[src/rtl/an_encoder_n37_4x4_if.sv]
`default_nettype none
// +-----------------------------------------------------------------------+
// | an_encoder_n37_4x4_if : message-in / codeword-block-out handshake bus  |
// | Rev 1.0 - initial release                                             |
// +-----------------------------------------------------------------------+
interface an_encoder_n37_4x4_if;
  logic         clear;
  logic         in_valid;
  logic         in_ready;
  logic [12:0]  in_msg;
  logic         out_valid;
  logic         out_ready;
  logic [287:0] out_block;
  logic         blk_err;

  modport master (
    output clear, in_valid, in_msg, out_ready,
    input  in_ready, out_valid, out_block, blk_err
  );

  modport slave (
    input  clear, in_valid, in_msg, out_ready,
    output in_ready, out_valid, out_block, blk_err
  );
endinterface
`default_nettype wire

[src/rtl/an_encoder_n37_4x4.sv]
`default_nettype none
// +-----------------------------------------------------------------------+
// | an_encoder_n37_4x4 : AN (A=37) encoder packing 16 codewords into a    |
// | 4x4 row-major block. Optional macro: AN_RANGE_CHECK_EN (m <= 7084).   |
// | Rev 1.0 - initial release                                             |
// +-----------------------------------------------------------------------+
module an_encoder_n37_4x4 (
  input  logic                 clk,
  input  logic                 rst_n,
  an_encoder_n37_4x4_if.slave  bus
);

  typedef enum logic [0:0] {
    FILL = 1'b0,
    HOLD = 1'b1
  } state_t;

  localparam logic [12:0] c_max_msg = 13'd7084;

  state_t      r_state;
  state_t      w_state_nxt;
  logic [3:0]  r_cnt;
  logic [17:0] r_slot [16];
  logic        w_in_ready;
  logic        w_out_valid;
  logic        w_accept;
  logic [17:0] w_m_ext;
  logic [17:0] w_enc;
  logic [17:0] w_codeword;
  logic        w_oor;

  // 37*m as shift-add; arithmetic modulo 2^18 equals the truncated 19-bit sum
  assign w_m_ext = {5'd0, bus.in_msg};
  assign w_enc   = (w_m_ext << 5) + (w_m_ext << 2) + w_m_ext;
  assign w_oor   = (bus.in_msg > c_max_msg);

`ifdef AN_RANGE_CHECK_EN
  assign w_codeword = w_oor ? 18'd0 : w_enc;
`else
  assign w_codeword = w_enc;
`endif

  // clear beats a simultaneous handshake
  assign w_accept = bus.in_valid & w_in_ready & ~bus.clear;

  always_ff @(posedge clk or negedge rst_n) begin
    if (!rst_n) begin
      r_state <= FILL;
    end else begin
      r_state <= w_state_nxt;
    end
  end

  always_comb begin
    w_state_nxt = r_state;
    w_in_ready  = 1'b0;
    w_out_valid = 1'b0;
    case (r_state)
      FILL: begin
        w_in_ready = 1'b1;
        if (w_accept && (r_cnt == 4'd15)) begin
          w_state_nxt = HOLD;
        end
      end
      HOLD: begin
        w_out_valid = 1'b1;
        if (bus.out_ready) begin
          w_state_nxt = FILL;
        end
      end
      default: begin
        w_state_nxt = FILL;
      end
    endcase
  end

  always_ff @(posedge clk or negedge rst_n) begin
    if (!rst_n) begin
      r_cnt <= 4'd0;
      for (int i = 0; i < 16; i++) begin
        r_slot[i] <= 18'd0;
      end
    end else if (r_state == FILL) begin
      if (bus.clear) begin
        r_cnt <= 4'd0;
      end else if (w_accept) begin
        r_slot[r_cnt] <= w_codeword;
        r_cnt         <= r_cnt + 4'd1;
      end
    end
  end

`ifdef AN_RANGE_CHECK_EN
  logic r_blk_err;

  always_ff @(posedge clk or negedge rst_n) begin
    if (!rst_n) begin
      r_blk_err <= 1'b0;
    end else if (r_state == FILL) begin
      if (bus.clear) begin
        r_blk_err <= 1'b0;
      end else if (w_accept && w_oor) begin
        r_blk_err <= 1'b1;
      end
    end else if (bus.out_ready) begin
      r_blk_err <= 1'b0;
    end
  end

  assign bus.blk_err = r_blk_err;
`else
  assign bus.blk_err = 1'b0;
`endif

  generate
    for (genvar gi = 0; gi < 16; gi++) begin : g_slot
      assign bus.out_block[18*gi +: 18] = r_slot[gi];
    end
  endgenerate

  assign bus.in_ready  = w_in_ready;
  assign bus.out_valid = w_out_valid;

endmodule
`default_nettype wire

[src/flat_wrapper.sv]
// flat-port wrapper written by rule: the top's interface ports become plain ports
module an_encoder_n37_4x4_flat 
  (clk, rst_n, bus_clear, bus_in_valid, bus_in_msg, bus_out_ready, bus_in_ready, bus_out_valid, bus_out_block, bus_blk_err);
  an_encoder_n37_4x4_if bus_i ();
  input  logic clk;
  input  logic rst_n;
  input wire logic [$bits(bus_i.clear)-1:0] bus_clear;
  input wire logic [$bits(bus_i.in_valid)-1:0] bus_in_valid;
  input wire logic [$bits(bus_i.in_msg)-1:0] bus_in_msg;
  input wire logic [$bits(bus_i.out_ready)-1:0] bus_out_ready;
  output wire logic [$bits(bus_i.in_ready)-1:0] bus_in_ready;
  output wire logic [$bits(bus_i.out_valid)-1:0] bus_out_valid;
  output wire logic [$bits(bus_i.out_block)-1:0] bus_out_block;
  output wire logic [$bits(bus_i.blk_err)-1:0] bus_blk_err;
  assign bus_i.clear = bus_clear;
  assign bus_i.in_valid = bus_in_valid;
  assign bus_i.in_msg = bus_in_msg;
  assign bus_i.out_ready = bus_out_ready;
  assign bus_in_ready = bus_i.in_ready;
  assign bus_out_valid = bus_i.out_valid;
  assign bus_out_block = bus_i.out_block;
  assign bus_blk_err = bus_i.blk_err;
  an_encoder_n37_4x4 u_core (.clk(clk), .rst_n(rst_n), .bus(bus_i));
endmodule
[config.mk]
export PLATFORM = ihp-sg13g2
export DESIGN_NAME = an_encoder_n37_4x4_flat
export DESIGN_NICKNAME = d
export VERILOG_FILES = /design/src/rtl/an_encoder_n37_4x4_if.sv /design/src/rtl/an_encoder_n37_4x4.sv /design/src/flat_wrapper.sv
export SDC_FILE = /design/constraint.sdc
export NUM_CORES = 1
export LEC_CHECK = 0
export ABC_AREA = 1
export BUFFER_PORTS_ARGS = -buffer_cell sg13g2_buf_4
export CORE_ASPECT_RATIO = 1.4
export CORE_UTILIZATION = 25
export DETAILED_ROUTE_END_ITERATION = 7
export HOLD_SLACK_MARGIN = 0.15
export PLACE_DENSITY = 0.53
export RECOVER_POWER = 25
export SLEW_MARGIN = 20
export SYNTH_ARGS = -nofsm -noshare
export SYNTH_HDL_FRONTEND = slang
export SYNTH_SLANG_ARGS = --single-unit
export TNS_END_PERCENT = 50
[constraint.sdc]
create_clock -name clk -period 2.9 [get_ports clk]
set_input_delay 0.29 -clock clk [delete_from_list [all_inputs] [get_ports clk]]
set_output_delay 0.29 -clock clk [all_outputs]
set_load 0.01 [all_outputs]
==> results of run 1 <==
-- cell families (layout without fill, tap and decap cells) --
group | count (synthesis) | after routing | share of synthesized area
buf+inv | 137 | 576 | 0.0485
compound gates | 217 | 217 | 0.0896
simple gates | 395 | 395 | 0.138
xor+xnor | 31 | 31 | 0.0204
mux | 64 | 64 | 0.0526
flops | 293 | 293 | 0.651
other cells | 1 | 1 | 0.000329
-- power groups by stage --
stage,Sequential (mW),Clock (mW),Combinational (mW)
finish,7.68,3.74,2.99
global route,7.79,3.92,3.30
CTS,7.71,3.77,3.19
detailed placement,7.73,0,3.19
global placement,7.75,0,3.14
floorplan,7.74,0,0.927
-- layout make-up --
type | instances | area [um^2] | share of cell area
inverters | 47 | 263 | 0.00907
flip-flops and latches | 293 | 14400 | 0.495
tie cells | 1 | 7.26 | 0.000250
multi-input cells | 707 | 6630 | 0.229
repair buffers | 479 | 5510 | 0.190
clock buffers | 50 | 2250 | 0.0774
-- layer usage --
metal,track usage,part of all wire,vias to the layer above
Metal1,-,-,4817
Metal2,0.153,0.48,4460
Metal3,0.128,0.51,40
Metal4,0.000384,0.0032,0
Metal5,0,0,-
-- state kept, by name, summed over array words and instances, names as in the netlist --
| signal | flops |
|---|---|
| u_core.r_state | 1 |
| u_core.r_cnt | 4 |
| u_core.bus.out_block | 288 |
-- worst min path at each step --
stage          slack (ns)  depth (start not counted)                                     to
5_1_grt              0.18                          3   u_core.bus.out_block[54]$_DFFE_PN0P_
4_1_cts              0.18                          3   u_core.bus.out_block[54]$_DFFE_PN0P_
3_3_place_gp         0.29                          2  u_core.bus.out_block[178]$_DFFE_PN0P_
3_5_place_dp         0.29                          2  u_core.bus.out_block[196]$_DFFE_PN0P_
2_1_floorplan        0.30                          2   u_core.bus.out_block[16]$_DFFE_PN0P_
6_report             0.23                          3   u_core.bus.out_block[54]$_DFFE_PN0P_
-- metrics by stage --
stage / utilization / std cells / hold WS [ns]
2_1_floorplan: - / 1138 / 0.295
4_1_cts: 0.336 / 1577 / 0.178
5_1_grt: 0.333 / 1577 / 0.179
6_report: 0.333 / 1577 / 0.226
3_5_place_dp: 0.310 / 1526 / 0.287
3_3_place_gp: 0.310 / 1526 / 0.285
-- placed cells by master, fill, tap and decap left out, types with 44 or more instances in the layout --
master    count
buf_16       49
inv_1        45
buf_4       244
nor2_1      209
a21oi_1     199
dfrbpq_1    293
nand3_1      44
buf_1       189
nand2_1     101
mux2_1       64
-- worst max-delay path, cell delays in order --
cell	delay [ns]
buf_4	0.07
xnor2_1	0.14
nor2_2	0.10
a21oi_2	0.08
o21ai_1	0.16
nand2_2	0.08
nand2_2	0.05
nand2_2	0.05
nand3_1	0.05
nand3_1	0.11
nand2_2	0.06
nand3_1	0.17
nand2_2	0.06
nand4_1	0.12
nand3_1	0.11
nor2_1	0.06
nor2_2	0.20
buf_2	0.19
a21oi_1	0.08
==> flow_summary_export.csv, run 1 <==
group,metric,value,unit
timing,tightest_slew,0.643,ns
routing,drt-total-wl,60000,um
logic_synthesis,syn_area,22100,um^2
final_layout,drive_above_1_share,0.207,
placement,dpl.hpwl,47700,um
logic_synthesis,synth_cells,1138,
routing,wl_metal2,29100,um
critical_path,worst-r2r-setup-slack,0.91,ns
timing,fin_tns_setup,0,ns
power_and_ir_drop,p_sw,3.26,mW
die,die_h,387,um
clocking,cts_hold_buf,1,
global_routing,grt_remaining_overflow,0,
power_and_ir_drop,swShare,0.227,
final_layout,fillers,5578,
critical_path,crit_start,"bus_in_msg[3]",
critical_path,reg2regPathDepth,9,
timing,drv_slew,0,
timing,drv_fanout,0,
die,io_pins,309,
routing,wl_metal3,30700,um
power_and_ir_drop,pwr_density_cell,496,nW/um^2
clocking,clock_path_buffers,3,
logic_synthesis,synth_commonest_cells,"dfrbpq_1, nor2_1, a21oi_1, nand2_1, buf_1",
global_routing,grt_pass1_wl,84900,um
routing,vias,9317,
critical_path,start_kind,"input pin",
die,taps,0,
critical_path,required,3.04,ns
timing,setup_violations,0,
critical_path,r2r_end,"u_core.bus.out_block[8]$_DFFE_PN0P_",
routing,ant_nets,0,
die,core_area,87100,um^2
placement,dpl_cell_area,27000,um^2
power_and_ir_drop,clkPwrFrac,0.260,
die,start_util,0.253,
clocking,insertion_delay,0.27,ns
power_and_ir_drop,p_total,14.4,mW
routing,drt_iter0_drc,299,
logic_synthesis,synth_warnings,1,
status,outcome,"completed",
timing,max_slew_margin,0.744,
logic_synthesis,yosysMostFrequentCell,"dfrbpq_1",
logic_synthesis,yosys-top-cells-area,"dfrbpq_1, a21oi_1, nor2_1, mux2_1, nand2_1",
logic_synthesis,yosysTopAreaCell,"dfrbpq_1",
final_layout,insertedDiodeCount,0,
power_and_ir_drop,peakVddDrop,5.61,mV
global_routing,grt_pass1_vias,10080,
timing,fin_crit_sh,0.732,
worst_hold_path,min_path_type,"input pin to flip-flop",
die,rows,92,
power_and_ir_drop,intPower,11.1,mW
worst_hold_path,min_from,"bus_in_msg[0]",
clocking,cts_sinks,293,
die,die_w,286,um
placement,dp_slack,0.461,ns
logic_synthesis,synth_seq_cells,293,
timing,hold_violations,0,
timing,max_freq,471,MHz
flow_run,maxCapViolCount,0,
routing,drtPass1Iterations,4,
critical_path,r2r-start,"u_core.r_state$_DFF_PN0_",
timing,final.min_clock_period,2.12,ns
global_routing,grt_max_degree,9,
clocking,postCtsSetupBuffers,0,
timing,skew,0.00568,ns
critical_path,path_class,"input pin to flip-flop",
placement,io_buffers,307,
final_layout,area_growth,31.5,%
final_layout,fin_area,29000,um^2
clocking,cts_tree,"built",
critical_path,arrival,2.26,ns
clocking,path_clk_slew,0.02,ns
power_and_ir_drop,seq_power_share,0.533,
logic_synthesis,synth_cell_types,27,
clocking,ctsHtreeMaxLevel,3,
global_routing,antenna_found_initial,0,
clocking,cts_buffers,46,
logic_synthesis,synth_top_area_frac,0.651,
critical_path,worstPathMaxFanout,8,
routing,vias_per_cell,5.91,
final_layout,final_nets,1593,
clocking,ctsResizeCount,0,
routing,drc,0,
die,die_area,111000,um^2
logic_synthesis,syn-mean-instance-area,19.4,um^2
timing,layout_setup_ws,0.778,ns
power_and_ir_drop,p_leak,3840,nW
critical_path,endpoint,"u_core.bus.out_block[141]$_DFFE_PN0P_",
logic_synthesis,seq_area_frac_synth,0.651,
power_and_ir_drop,p_comb_frac,0.207,
routing,wl_metal4,190,um
logic_synthesis,synth-main-ff-cell,"dfrbpq_1",
global_routing,track_usage,0.0699,
placement,gp_congestion,0.563,
logic_synthesis,synth_nets,1156,
routing,wire_per_inst,38.0,um
timing,grt_setup_unrepaired,"false",
clocking,root_buffer,"buf_16",
critical_path,critPathCaptureType,"flip-flop",
Power figures use the tool's default switching activity.
==> inputs of run 2 (changes only) <==
--- a/config.mk
+++ b/config.mk
@@ -11,7 +11,7 @@
 export CORE_UTILIZATION = 25
 export DETAILED_ROUTE_END_ITERATION = 7
 export HOLD_SLACK_MARGIN = 0.15
-export PLACE_DENSITY = 0.53
+export PLACE_DENSITY = 0.55
 export RECOVER_POWER = 25
 export SLEW_MARGIN = 20
 export SYNTH_ARGS = -nofsm -noshare
==> constraint.sdc (replaced) <==
create_clock -name clk -period 1.9 [get_ports clk]
set_input_delay 0.19 -clock clk [delete_from_list [all_inputs] [get_ports clk]]
set_output_delay 0.19 -clock clk [all_outputs]
set_load 0.01 [all_outputs]
==> flow_summary_export.csv, run 2 (synthesis gave the netlist of run 1 again) <==
group,metric,value,unit
status,outcome,"completed",
routing,highest_layer,"Metal5",
clocking,cts_sinks,293,
timing,drv_slew,0,
die,rows,92,
flow_run,maxCapViolCount,0,
global_routing,track_usage,0.0693,
timing,setup_violations,0,
placement,io_buffers,307,
placement,gp_congestion,0.545,
die,taps,0,
critical_path,endpoint,"u_core.bus.out_block[198]$_DFFE_PN0P_",
global_routing,antenna_found_initial,0,
final_layout,area_growth,37.6,%
timing,max_freq,539,MHz
critical_path,cp_common_cell,"nor2_1",
routing,wire_per_inst,35.7,um
critical_path,crit_start,"bus_clear",
routing,drc,0,
routing,drtPass1Iterations,4,
routing,drt-total-wl,58800,um
critical_path,arrival,2.00,ns
final_layout,insertedDiodeCount,0,
timing,skew,0.00786,ns
clocking,path_clk_slew,0.03,ns
routing,wl_metal4,460,um
die,core_area,87100,um^2
routing,wl_metal2,27700,um
die,io_pins,309,
timing,fin_crit_sh,0.976,
clocking,ctsHtreeMaxLevel,3,
global_routing,grt_pass1_vias,10269,
routing,drt_iter0_drc,362,
die,start_util,0.253,
timing,final.min_clock_period,1.86,ns
global_routing,grt_max_degree,9,
timing,hold_ws,0.219,ns
placement,dpl.hpwl,47000,um
global_routing,grt_pass1_wl,84500,um
routing,wl_metal3,30600,um
critical_path,start_kind,"input pin",
clocking,insertion_delay,0.27,ns
clocking,cts_tree,"built",
final_layout,drive_above_1_share,0.265,
critical_path,r2r_end,"u_core.bus.out_block[198]$_DFFE_PN0P_",
die,die_w,286,um
critical_path,critPathSlowestCell,"dlygate4sd3_1",
clocking,root_buffer,"buf_16",
die,die_area,111000,um^2
timing,drv_fanout,0,
critical_path,critPathCaptureType,"flip-flop",
clocking,clock_path_buffers,3,
final_layout,final_common_cell,"buf_4",
critical_path,cp_cell_sequence,"dlygate4sd3_1 > buf_4 > o21ai_1 > nor2_1 > inv_1 > nor2_1 > nand2_1 > nor2_1 > buf_8 > buf_1 > nor2_1 > a21oi_1",
power_and_ir_drop,pwr_density_cell,740,nW/um^2
die,die_h,387,um
final_layout,largest_register_ffs,288,
critical_path,reg2regPathDepth,11,
critical_path,path_class,"input pin to flip-flop",
routing,ant_nets,0,
critical_path,worstPathMaxFanout,8,
power_and_ir_drop,p_leak,3800,nW
critical_path,required,2.05,ns
final_layout,final_cell_mix,"buf_4, dfrbpq_1, nor2_1",
critical_path,cpPeakStageDelay,0.35,ns
clocking,cts_buffers,46,
timing,tightest_slew,0.624,ns
routing,vias,9494,
power_and_ir_drop,peakVddDrop,18.5,mV
placement,dp_cells,1595,
final_layout,instances_no_fill,1647,
critical_path,worst-r2r-setup-slack,0.18,ns
timing,grt_setup_unrepaired,"true",
timing,max_slew_margin,0.751,
global_routing,grt_remaining_overflow,0,
critical_path,r2r-start,"u_core.r_state$_DFF_PN0_",
routing,vias_per_cell,5.76,
timing,hold_violations,0,
final_layout,final_nets,1663,
worst_hold_path,min_path_type,"input pin to flip-flop",
run 2: cell types whose count changed in the layout (fill, tap and decap cells not counted):
cell / delta
dlygate4sd3_1: +1
nor2_2: +1
buf_1: -13
buf_16: +3
buf_8: +23
nor2_1: -1
dlygate4sd2_1: -27
buf_4: +69
buf_2: +14
run 2: layout make-up:
type / count / area (um^2)
timing repair buffer: 549 / 6850
multi-input combinational: 707 / 6640
inverter: 47 / 263
fill: 5462 / 56800
clock buffer: 50 / 2250
sequential: 293 / 14400
tie: 1 / 7.26
run 2: where the power goes:
part | switching (mW) | internal, mW
Sequential | 0.831 | 10.9
Combinational | 2.24 | 2.80
Clock | 1.90 | 3.79
Total | 4.98 | 17.5
run 2: worst min path at each step:
stage | from | to | cells after the start
after floorplan | bus_out_ready | u_core.r_state$_DFF_PN0_ | 1
after global placement | u_core.bus.out_block[214]$_DFFE_PN0P_ | u_core.bus.out_block[214]$_DFFE_PN0P_ | 2
after detailed placement | u_core.bus.out_block[196]$_DFFE_PN0P_ | u_core.bus.out_block[196]$_DFFE_PN0P_ | 2
after CTS | rst_n | u_core.bus.out_block[267]$_DFFE_PN0P_ | 1
after global routing | bus_in_msg[0] | u_core.bus.out_block[18]$_DFFE_PN0P_ | 4
final | bus_in_msg[0] | u_core.bus.out_block[18]$_DFFE_PN0P_ | 4
run 2: per-stage QoR:
step	setup WS (ns)	power [mW]	TNS, ns	cell area, um^2	util
after floorplan	-0.0206	13.2	-0.206	22100	-
after global placement	-0.0976	16.9	-4.50	28100	0.322
after detailed placement	-0.149	17.0	-8.07	28100	0.322
after CTS	0.0534	22.7	0	30400	0.349
after global routing	-0.00395	23.4	-0.00496	30400	0.348
final	0.0449	22.5	0	30400	0.348
run 2: routing by layer:
layer / GRT usage / vias to the layer above
Metal1: - / 4969
Metal2: 0.149 / 4442
Metal3: 0.129 / 81
Metal4: 0 / 2
Metal5: 0 / -
run 2: repair_timing:
action / CTS / global route
gates resized for setup: 0 / 3
hold endpoints to repair: 2 / 0
setup buffers: 0 / 0
setup endpoints to repair: 0 / 23
hold buffers: 2 / 0
run 2: worst max-delay path: cells and delay by family:
family          cells  cell delay [ns]
buf+inv             5             0.88
simple gates        5             0.67
compound gates      2             0.25
